## config.mk

```make
export PLATFORM = asap7
export DESIGN_NAME = sram_mem_ctrl
export DESIGN_NICKNAME = d
export VERILOG_FILES = /design/src/rtl/sram_mem_ctrl_pkg.sv /design/src/rtl/sram_wait_counter.sv /design/src/rtl/sram_mem_ctrl.sv
export SDC_FILE = /design/constraint.sdc
export NUM_CORES = 1
export LEC_CHECK = 0
export ABC_CLOCK_PERIOD_IN_PS = 370
export BUFFER_PORTS_ARGS = -buffer_cell BUFx2_ASAP7_75t_R
export CORE_MARGIN = 1.2
export CORE_UTILIZATION = 41
export CORNER = TC
export DETAILED_ROUTE_END_ITERATION = 8
export SYNTH_ARGS = -nofsm -noshare
export SYNTH_HDL_FRONTEND = slang
export SYNTH_SLANG_ARGS = --single-unit
export TNS_END_PERCENT = 20
```

## constraint.sdc

```tcl
# times in ps, capacitances in fF
create_clock -name clk -period 370 [get_ports clk]
set_input_delay 74 -clock clk [delete_from_list [all_inputs] [get_ports clk]]
set_output_delay 74 -clock clk [all_outputs]
set_load 3 [all_outputs]
```

## src/rtl/sram_mem_ctrl_pkg.sv

```systemverilog
// Shared types and constants for the 16-bit SRAM word-access controller.
package sram_mem_ctrl_pkg;

  typedef enum logic [2:0] {
    IDLE,
    LO,
    HI,
    WAIT,
    DONE
  } state_e;

  typedef enum logic {
    OP_RD,
    OP_WR
  } op_e;

  localparam logic HALF_LO = 1'b0;
  localparam logic HALF_HI = 1'b1;

  localparam int unsigned CNT_W  = 4;
  localparam int unsigned HALF_W = 16;

endpackage

```

## src/rtl/sram_wait_counter.sv

```systemverilog
// Loadable down-counter; done is high while the count sits at zero.
module sram_wait_counter
  import sram_mem_ctrl_pkg::*;
(
  input  logic             clk,
  input  logic             rst_n,
  input  logic             load,
  input  logic             en,
  input  logic [CNT_W-1:0] loadVal,
  output logic             done
);

  logic [CNT_W-1:0] count;

  // done is registered alongside the count so it marks the final wait cycle
  always_ff @(posedge clk or negedge rst_n) begin
    if (!rst_n) begin
      count <= '0;
      done  <= 1'b1;
    end else if (load) begin
      count <= loadVal;
      done  <= (loadVal == '0);
    end else if (en && (count != '0)) begin
      count <= count - CNT_W'(1);
      done  <= (count == CNT_W'(1));
    end
  end

endmodule

```

## src/rtl/sram_mem_ctrl.sv

```systemverilog
// MEM-stage responder serving 32-bit words from a 16-bit SRAM in two beats plus wait states.
// Optional read-hit shortcut enabled by defining SRAM_MEM_CTRL_READ_HIT_EN.
module sram_mem_ctrl
  import sram_mem_ctrl_pkg::*;
#(
  parameter int unsigned WAIT_CYCLES = 5,
  parameter int unsigned SRAM_AW     = 18,
  parameter int unsigned BASE_ADDR   = 1024
) (
  input  logic               clk,
  input  logic               rst,
  input  logic               rd_en,
  input  logic               wr_en,
  input  logic [31:0]        address,
  input  logic [31:0]        wdata,
  output logic [31:0]        rdata,
  output logic               ready,
  output logic [SRAM_AW-1:0] sram_addr,
  output logic [HALF_W-1:0]  sram_dq_out,
  output logic               sram_dq_oe,
  input  logic [HALF_W-1:0]  sram_dq_in,
  output logic               sram_we_n
);

  localparam int unsigned      IDX_W     = SRAM_AW - 1;
  localparam bit               HAS_WAIT  = (WAIT_CYCLES > 2);
  localparam logic [CNT_W-1:0] WAIT_LOAD = CNT_W'((WAIT_CYCLES > 2) ? (WAIT_CYCLES - 3) : 0);

  state_e            state;
  op_e               op;
  op_e               reqOp;
  logic              reqAny;
  logic [IDX_W-1:0]  reqIdx;
  logic [IDX_W-1:0]  idx;
  logic [HALF_W-1:0] loQ;
  logic [HALF_W-1:0] hiQ;
  logic [HALF_W-1:0] hiWord;
  logic [HALF_W-1:0] wdataHi;
  logic              cntLoad;
  logic              cntEn;
  logic              cntDone;
  logic              readDone;
  logic              readHit;

  assign reqAny = rd_en | wr_en;
  assign reqOp  = wr_en ? OP_WR : OP_RD;
  assign reqIdx = IDX_W'((address - BASE_ADDR) >> 2);

  // ready is combinational on the request in IDLE so the pipeline freezes in the same cycle
  assign ready = (state == DONE) || ((state == IDLE) && !reqAny);

  assign cntLoad  = (state == HI) && HAS_WAIT;
  assign cntEn    = (state == WAIT);
  assign readDone = (op == OP_RD) &&
                    (((state == HI) && !HAS_WAIT) || ((state == WAIT) && cntDone));
  assign hiWord   = (state == HI) ? sram_dq_in : hiQ;

  sram_wait_counter waitCnt (
    .clk     (clk),
    .rst_n   (rst),
    .load    (cntLoad),
    .en      (cntEn),
    .loadVal (WAIT_LOAD),
    .done    (cntDone)
  );

`ifdef SRAM_MEM_CTRL_READ_HIT_EN
  logic             tagValid;
  logic [IDX_W-1:0] tagIdx;

  assign readHit = tagValid && (tagIdx == reqIdx);

  // Tag tracks the last completed read; a write to that word invalidates it
  always_ff @(posedge clk or negedge rst) begin
    if (!rst) begin
      tagValid <= 1'b0;
      tagIdx   <= '0;
    end else if ((state == IDLE) && wr_en && (reqIdx == tagIdx)) begin
      tagValid <= 1'b0;
    end else if (readDone) begin
      tagValid <= 1'b1;
      tagIdx   <= idx;
    end
  end
`else
  assign readHit = 1'b0;
`endif

  always_ff @(posedge clk or negedge rst) begin
    if (!rst) begin
      state       <= IDLE;
      op          <= OP_RD;
      idx         <= '0;
      loQ         <= '0;
      hiQ         <= '0;
      wdataHi     <= '0;
      rdata       <= '0;
      sram_addr   <= '0;
      sram_dq_out <= '0;
      sram_dq_oe  <= 1'b0;
      sram_we_n   <= 1'b1;
    end else begin
      if (readDone) begin
        rdata <= {hiWord, loQ};
      end
      case (state)
        IDLE: begin
          if (reqAny) begin
            op      <= reqOp;
            idx     <= reqIdx;
            wdataHi <= wdata[31:16];
            if (!wr_en && readHit) begin
              state <= DONE;
            end else begin
              state     <= LO;
              sram_addr <= {reqIdx, HALF_LO};
              if (wr_en) begin
                sram_dq_out <= wdata[15:0];
                sram_dq_oe  <= 1'b1;
                sram_we_n   <= 1'b0;
              end
            end
          end
        end
        LO: begin
          state     <= HI;
          sram_addr <= {idx, HALF_HI};
          if (op == OP_WR) begin
            sram_dq_out <= wdataHi;
          end else begin
            loQ <= sram_dq_in;
          end
        end
        HI: begin
          sram_dq_oe <= 1'b0;
          sram_we_n  <= 1'b1;
          if (op == OP_RD) begin
            hiQ <= sram_dq_in;
          end
          state <= HAS_WAIT ? WAIT : DONE;
        end
        WAIT: begin
          if (cntDone) begin
            state <= DONE;
          end
        end
        DONE: begin
          state <= IDLE;
        end
        default: begin
          state <= IDLE;
        end
      endcase
    end
  end

endmodule
```

# Word-level counts from Yosys, hierarchy flattened
# Cells that the tools add are included.
[totals]
regBits = 142
input_bits = 84
word_cells = 65
out_inout_bits = 69
[classes]
addsub = 2
n_reduce_logical = 18
n_eq_ne = 9
bitwise = 2
mux = 21
[ops]
columns = ["op", "count"]
rows = [
  ["two-way mux 16 bit", 4],
  ["case mux 18 bit (2 select lines)", 1],
  ["case mux 16 bit (2 select lines)", 1],
  ["subtractor 19 x 11 -> 19 bit (second input constant)", 1],
  ["two-way mux 18 bit", 1],
  ["case mux 3 bit (4 select lines)", 1],
  ["AND reduction 2 bit", 5],
  ["two-way mux 4 bit", 2],
  ["inequality test 2 bit (second input constant)", 4],
  ["two-way mux 1 bit", 7],
  ["equality test 3 x 2 -> 1 bit (second input constant)", 2],
  ["two-way mux 3 bit", 2],
  ["nonzero test 2 bit", 3],
  ["equality test 4 x 1 -> 1 bit (second input constant)", 1],
  ["logical AND 1 bit", 4],
  ["case mux 1 bit (2 select lines)", 2],
  ["AND reduction 4 bit", 1],
  ["nonzero test 4 bit", 1],
  ["subtractor 4 x 1 -> 4 bit (second input constant)", 1],
  ["equality test 3 x 1 -> 1 bit (second input constant)", 1],
  ["equality test 3 bit (second input constant)", 1],
  ["zero test 3 bit", 1],
  ["AND reduction 3 bit", 1],
  ["zero test 1 bit", 1],
  ["3 further kinds", 3],
]

# Depth between registers and ports, before layout
# Gate-level depths: netlist of the first run.
[logic_depth]
ltp_word = 4
ltp_mapped = 7
ltp_nobuf = 4

# By module
# Synthesis of the first run repeated with hierarchy kept, for this count alone.
[unflattened]
hier_cells = 647
area_unflattened_um2 = 98.969
[by_module_without_submodules]
columns = ["module", "cells_each", "seq_area_each_um2", "area_each_um2", "instances"]
rows = [
  ["sram_mem_ctrl", 610, 51.934, 93.939, 1],
  ["sram_wait_counter", 37, 1.895, 5.030, 1],
]

# Worst setup path after synthesis of the first run
# No wires, ideal clock.
[synth_path]
path_type = "register to register"
from = "register state[0]"
to = "register rdata[21]"
setup_time_ps = 26.9
t_required_ps = 343.1
path_buffers = 2
path_slack_ps = 107.9
stages_incl_launch_ff = 6
arrival_ps = 235.1
synth_period_minus_slack_ps = 262.1
path_cell_list = "DFFASRHQNx1 > BUFx6f > OR5x2 > BUFx6f > OR3x1 > OAI21x1"
[synth_via]
elab_chain_len = 3
word_cells_on_any_way = 5
classes_between = "eq/ne (2); mux (1); reduce/logical (2)"
[synth_lines]
columns = ["item", "line_no", "source"]
rows = [
  ["start: declaration", "sram_mem_ctrl.sv:29", "state_e state;"],
  ["start signal: assignment", "sram_mem_ctrl.sv:140", "state <= HAS_WAIT ? WAIT : DONE;"],
  ["equality test 3 x 2 -> 1 bit", "sram_mem_ctrl.sv:55", "(((state == HI) && !HAS_WAIT) || ((state == WAIT) && cntDone));"],
  ["logical AND 1 bit", "sram_mem_ctrl.sv:55", ""],
  ["logical AND 1 bit", "sram_mem_ctrl.sv:54", "assign readDone = (op == OP_RD) &&"],
  ["end signal: assignment", "sram_mem_ctrl.sv:104", "rdata <= {hiWord, loQ};"],
  ["end: declaration", "sram_mem_ctrl.sv:16", "output logic [31:0] rdata,"],
]
# Several ways; a longest one is shown, not always the timed one.
# A chain may end at the register's enable or synchronous reset.

# Worst setup path in the final report of the first run
[layout_path]
from = "register state[2]"
to = "output port ready"
[layout_via]
elab_chain_len = 3
word_cells_on_any_way = 4
classes_between = "eq/ne (1); reduce/logical (3)"
[layout_lines]
columns = ["item", "line_no", "source"]
rows = [
  ["zero test 3 bit", "sram_mem_ctrl.sv:50", "assign ready = (state == DONE) || ((state == IDLE) && !reqAny);"],
  ["logical AND 1 bit", "sram_mem_ctrl.sv:50", ""],
  ["logical OR 1 bit *", "sram_mem_ctrl.sv:50", ""],
  ["end: declaration", "sram_mem_ctrl.sv:17", "output logic ready,"],
]
# Mark *: on every way between the ends. The rest lies on a longest branch, timed or not.

==> impl_metrics.yaml, run 1 <==
global_routing:
  grt_pass1_vias: 6247
  grt_pass1_wl_um: 3180
  m2_usage_pct: 16.6
  grt.busiest_layer: "M2"
  use_m4_pct: 2.95
  track_usage_pct: 7.64
  grt_max_degree: 56
  overflow: 0
  globalRoutem3Util_pct: 15.5
sta:
  rsz0062_at_grt: "no"
  worstMarginPinSlew_ps: 190
  skew_ps: 5.04
  layout_min_cycle_time_ps: 339
  setup_viol: 0
  setup_tns_ps: 0
  fmax_ghz: 2.95
  whs_ps: 10.6
  finalCritPeriodShare_pct: 91.5
  hold_viol: 0
  relSlewSlack_pct: 40.6
  drv_slew: 0
  worst_slack_ps: 31.4
clocking:
  path_clk_slew_ps: 16
  cts_made_buffers: 17
  htreeDepth: 4
  cts_root_buf: "BUFx4"
  cts_sinks: 142
  clk_latency_ps: 83
  clockBufferDepth: 2
  cts_tree: "done"
final_layout:
  drive_gt1_share_pct: 29.4
  n_antenna_cell: 0
  multiInputGateArea_um2: 34.4
  fillers: 1255
  syn_to_final_growth_pct: 22.5
  fin_cells: 1012
  final_core_utilization_pct: 51.3
  regArea_um2: 53.8
  fin_area_um2: 118
  nets: 971
placed_design:
  place_hpwl_um: 1430
  gp_congestion: 0.541
  placedCellCount: 979
  port_buffers: 137
  post_dp_cell_area_um2: 113
  pre_cts_ws_ps: 52.1
synth:
  ys_seq_area_share_pct: 55.7
  postSynth.asyncResetShare_pct: 100
  synth_cells: 612
  avgSynthCellArea_um2: 0.158
  synth_area_leader_cell: "DFFASRHQNx1"
  yosys-top-cells-count: "142 x DFFASRHQNx1, 92 x INVx1, 60 x NAND2x1, 40 x AO21x1, 40 x OR3x1"
  yosys-top-cells-area: "DFFASRHQNx1 56%, NAND2x1 5.4%, OAI21x1 4.3%"
  yosys_warnings: 1
  yosysMostFrequentCell: "DFFASRHQNx1"
  synth_seq_cells: 142
  synth_area_um2: 96.7
  synth.distinct_cells: 35
  synth.top_cell.area_share_pct: 55.7
  ys.flop_type: "DFFASRHQNx1"
routing:
  drt_iter0_markers: 130
  m2Wirelength_um: 742
  routedWlPerCell_um: 1.93
  drc: 0
  vias: 6458
  ant_nets: 0
  firstDrtPassIters: 3
  wirelength_um: 1950
  dr_wl_m4_um: 157
  dr_wl_m3_um: 976
  vias_per_cell: 6.38
setup_path:
  r2r_cells: 4
  r2r-end: "sram_dq_out[12]$_DFFE_PN0P_"
  reg2reg_from: "state[0]$_DFFE_PN0P_"
  regToRegSetupSlack_ps: 45
  crit_type: "register to output port"
  worstPathArrival_ps: 265
  critPathCaptureType: "output port"
  crit_fanout: 9
  required_ps: 296
  start_kind: "register"
floorplanning:
  die_x_um: 17.8
  rows: 56
  core_um2: 231
  num_io_pins: 153
  initial_core_util_pct: 41.9
  die_h_um: 17.8
  die-area_um2: 315
pwr:
  finalPower_mw: 2.25
  p_per_area_nw_per_um2: 19000
  ir_worst_vdd_uv: 4480
  p_leak_nw: 77.5
worst_hold_path:
  holdCritPathClass: "input pin to register"
  whs_path_depth: 2
  whs_endpoint: "wdataHi[2]$_DFFE_PN0P_"
  hp-start: "wdata[18]"
run_status:
  status: "finished clean"
run:
  drv_cap: 0
report_power, final:
group | switching, mW | internal, mW | total [mW]
clock | 0.190 | 0.238 | 0.428
sequential | 0.165 | 0.784 | 0.949
combinational | 0.469 | 0.406 | 0.875
how the worst max path moves through the flow:
stage,cells past startpoint,slack (ps),to,start
CTS,3,28,ready,state[2]$_DFFE_PN0P_
global route,3,20,ready,state[2]$_DFFE_PN0P_
floorplan,5,108,rdata[21]$_DFFE_PN0P_,state[0]$_DFFE_PN0P_
finish,3,31,ready,state[2]$_DFFE_PN0P_
global placement,4,55,sram_dq_out[12]$_DFFE_PN0P_,state[0]$_DFFE_PN0P_
detailed placement,4,52,sram_dq_out[12]$_DFFE_PN0P_,state[0]$_DFFE_PN0P_
routing by layer:
layer / vias up / share of wire [%]
M5: 0 / 3.7
M2: 3649 / 38
M3: 319 / 50
M1: 2405 / -
M6: 0 / 0
M4: 85 / 8.1
M7: - / 0
kinds of logic (layout without fill, tap and decap cells):
logic type                count (synthesis)  after routing  synth area share (%)
other                                     1            142                0.0452
DFF                                     142            142                  55.7
buffers and inverters                   130            277                  8.73
xor gates and xnor gates                  7              7                  1.19
and+or+nand+nor                         159            159                  14.8
AOI/OAI and AO/OA                       173            173                  19.6
placed cells by master (no fill, tap or decap):
cell         instances
AND2x2               7
AND3x1               7
AND4x1               2
AND4x2               1
AND5x1               1
AO21x1              40
AOI211x1             3
AOI21x1             23
BUFx10              18
BUFx2              138
BUFx3                9
BUFx4                2
BUFx6f               5
BUFx8                1
DFFASRHQNx1        142
INVx1               92
INVx3                4
INVx4                3
INVx5                2
INVx6                3
NAND2x1             60
NAND2x2              1
NAND3x1              1
NOR2x1              30
OA211x2             22
OA21x2              38
OA222x2              1
OA22x2               1
OAI21x1             36
OAI22x1              9
OR2x2                3
OR3x1               40
OR4x1                3
OR5x1                2
OR5x2                1
TIEHIx1            142
XNOR2x1              2
XNOR2x2              2
XOR2x2               3
area by class of cell:
cell class | instances | area share (%)
Clock buffer | 21 | 3.40
Multi-Input combinational cell | 339 | 29.0
Tie cell | 142 | 5.24
Sequential cell | 142 | 45.4
Inverter | 93 | 3.49
Timing Repair Buffer | 152 | 9.80
Clock inverter | 11 | 0.837
Tap cell | 112 | 2.76
worst max-delay path: stages (launching register included):
cell         delay [ps]
DFFASRHQNx1         100
INVx6                20
OA211x2              35
BUFx2                25
repair_timing:
item                      CTS  global route
hold endpoints to repair    0             1
setup buffers               0             0
hold buffers                0             1
resized for setup           0             0
sequential cells by signal (all words and copies together) (netlist names):
name           cells
state              3
sram_dq_oe         1
sram_we_n          1
waitCnt.done       1
op                 1
loQ               16
sram_dq_out       16
wdataHi           16
idx               17
rdata             32
hiQ               16
waitCnt.count      4
sram_addr         18
Note: power is estimated with default switching activity, not from simulation.
==> run 2: changes to the inputs <==
Settings changed: ABC_AREA from default to 1, CORE_MARGIN 1.2 to 2.
==> run 2 against run 1 <==
Via count down 1.0%. Final area grew 4.7%. Cell count rose by 5.6%. Register-to-register slack worse by 16 ps. Largest cell class unchanged. Total power grew 15%. Combinational power rose by 39%. Largest power group is now combinational logic.
==> impl_metrics.yaml, run 2 <==
run_status:
  status: "finished clean"
routing:
  routedWlPerCell_um: 1.87
  ant_nets: 0
  wirelength_um: 2000
  dr_wl_m3_um: 891
  drc: 0
  vias_per_cell: 5.98
  dr_wl_m4_um: 197
  drt_iter0_markers: 174
  m2Wirelength_um: 806
  firstDrtPassIters: 4
  vias: 6393
clocking:
  clockBufferDepth: 2
  cts_setup_buffers: 0
  htreeDepth: 4
  path_clk_slew_ps: 16
  cts_resized: 0
  cts_root_buf: "BUFx4"
  cts_tree: "done"
  cts_made_buffers: 17
  clk_latency_ps: 83
  cts_hold_buffers: 0
  cts_sinks: 142
floorplanning:
  die-area_um2: 386
  die_h_um: 19.7
  initial_core_util_pct: 42.0
  die_x_um: 19.7
  num_io_pins: 153
  core_um2: 239
  rows: 57
final_layout:
  reg_top3: "rdata: 32 flops, sram_addr: 18 flops, idx: 17 flops"
  final_core_utilization_pct: 51.8
  largest_reg_flops: 32
  drive_gt1_share_pct: 26.5
  final_cell_mix: "142 x DFFASRHQNx1, 142 x TIEHIx1, 137 x BUFx2"
  regMostFlops: "rdata"
  nets: 1026
  syn_to_final_growth_pct: 23.5
  n_antenna_cell: 0
  fin_cells: 1069
sta:
  setup_viol: 0
  layout_min_cycle_time_ps: 341
  relSlewSlack_pct: 47.5
  rsz0062_at_grt: "no"
  finalCritPeriodShare_pct: 92.3
  hold_viol: 0
  worstMarginPinSlew_ps: 168
  worst_slack_ps: 28.6
  fmax_ghz: 2.93
  setup_tns_ps: 0
  skew_ps: 5.37
  drv_slew: 0
setup_path:
  cp_cell_sequence: "NAND2x2, NOR2x2, BUFx3, NAND2x1, OAI21x1, OAI21x1"
  required_ps: 430
  regToRegSetupSlack_ps: 29
  start_kind: "register"
  crit_path_frequent_cell: "OAI21x1"
  crit_fanout: 37
  reg2reg_from: "state[1]$_DFFE_PN0P_"
  r2r-end: "sram_dq_out[9]$_DFFE_PN0P_"
  critPathCaptureType: "register"
  cpPeakStageDelay_ps: 90
  crit_type: "register to register"
  crit_slowest_cell: "DFFASRHQNx1"
  worstPathArrival_ps: 401
  r2r_cells: 6
global_routing:
  track_usage_pct: 6.49
  overflow: 0
  grt_max_degree: 68
  grt_pass1_wl_um: 3210
  grt_pass1_vias: 6005
synth:
  postSynth.asyncResetShare_pct: 100
  yosys-top-cells-count: "142 x DFFASRHQNx1, 102 x NAND2x1, 90 x INVx1, 70 x NOR2x1, 61 x OAI21x1"
  yosys_warnings: 1
  synth_area_leader_cell: "DFFASRHQNx1"
  synth_cells: 661
  synth_seq_cells: 142
  ys.flop_type: "DFFASRHQNx1"
  synth.distinct_cells: 28
  synth_area_um2: 100
  yosys-top-cells-area: "DFFASRHQNx1 54%, NAND2x1 8.9%, OAI21x1 7.1%"
  synth.top_cell.area_share_pct: 53.6
  avgSynthCellArea_um2: 0.152
  ys_seq_area_share_pct: 53.6
  yosysMostFrequentCell: "DFFASRHQNx1"
placed_design:
  gp_congestion: 0.530
  port_buffers: 137
  place_hpwl_um: 1490
  placedCellCount: 1037
  pre_cts_ws_ps: 21.1
pwr:
  p_leak_nw: 76.6
  p_per_area_nw_per_um2: 20900
  finalPower_mw: 2.59
  ir_worst_vdd_uv: 7820
worst_hold_path:
  holdCritPathClass: "input pin to asynchronous set/reset pin"
run:
  drv_cap: 0
[run 2: worst max path at each step]
stage | start | to | slack [ps] | depth (start not counted)
2_1_floorplan | state[1]$_DFFE_PN0P_ | sram_dq_out[0]$_DFFE_PN0P_ | 89 | 7
3_3_place_gp | state[1]$_DFFE_PN0P_ | sram_addr[12]$_DFFE_PN0P_ | 26 | 7
3_5_place_dp | state[1]$_DFFE_PN0P_ | sram_addr[12]$_DFFE_PN0P_ | 21 | 7
4_1_cts | state[1]$_DFFE_PN0P_ | sram_addr[14]$_DFFE_PN0P_ | 24 | 7
5_1_grt | state[1]$_DFFE_PN0P_ | sram_addr[15]$_DFFE_PN0P_ | 16 | 7
6_report | state[1]$_DFFE_PN0P_ | sram_dq_out[9]$_DFFE_PN0P_ | 29 | 6
[run 2: final cells by class]
cell class                 instances  area [µm²]
clock buffer                      22        4.26
multi-input combinational        395        39.8
fill                            1342         115
tap                              114        3.32
tie                              142        6.21
clock inverter                    10       0.919
timing repair buffer             152        11.7
inverter                          92        4.05
sequential                       142        53.8
[run 2: per-layer routing]
metal,share of wire (%),global-route usage [%]
M6,0,0
M5,5.1,2.53
M4,9.9,3.18
M2,40,14.6
M3,45,11.7
M7,0,0
[run 2: cell families (layout without fill, tap and decap cells)]
kind of cell,count (synthesis),after routing,share of synthesized area [%]
AND/OR/NAND/NOR,232,232,21.5
AO/OA/AOI/OAI,161,161,17.7
flip-flops,142,142,53.6
buffers and inverters,123,276,6.81
XOR/XNOR,2,2,0.319
other,1,142,0.0435
[run 2: per-stage QoR]
step,hold slack [ps],area (µm²)
2_1_floorplan,47.3,107
3_3_place_gp,55.9,119
3_5_place_dp,56.7,119
4_1_cts,6.15,124
5_1_grt,0.993,124
6_report,5.31,124
[run 2: power breakdown]
group	switching (mW)	internal (mW)	total, mW
clock network	0.191	0.250	0.441
registers	0.131	0.794	0.926
logic	0.729	0.493	1.22
total	1.05	1.54	2.59
[run 2: worst max-delay path: cells and delay by family (launching register included)]
| family | cells | cell delay, ps |
|---|---|---|
| and+or+nand+nor | 3 | 110 |
| DFF | 1 | 90 |
| AOI/OAI and AO/OA | 2 | 38 |
| buffers and inverters | 1 | 56 |
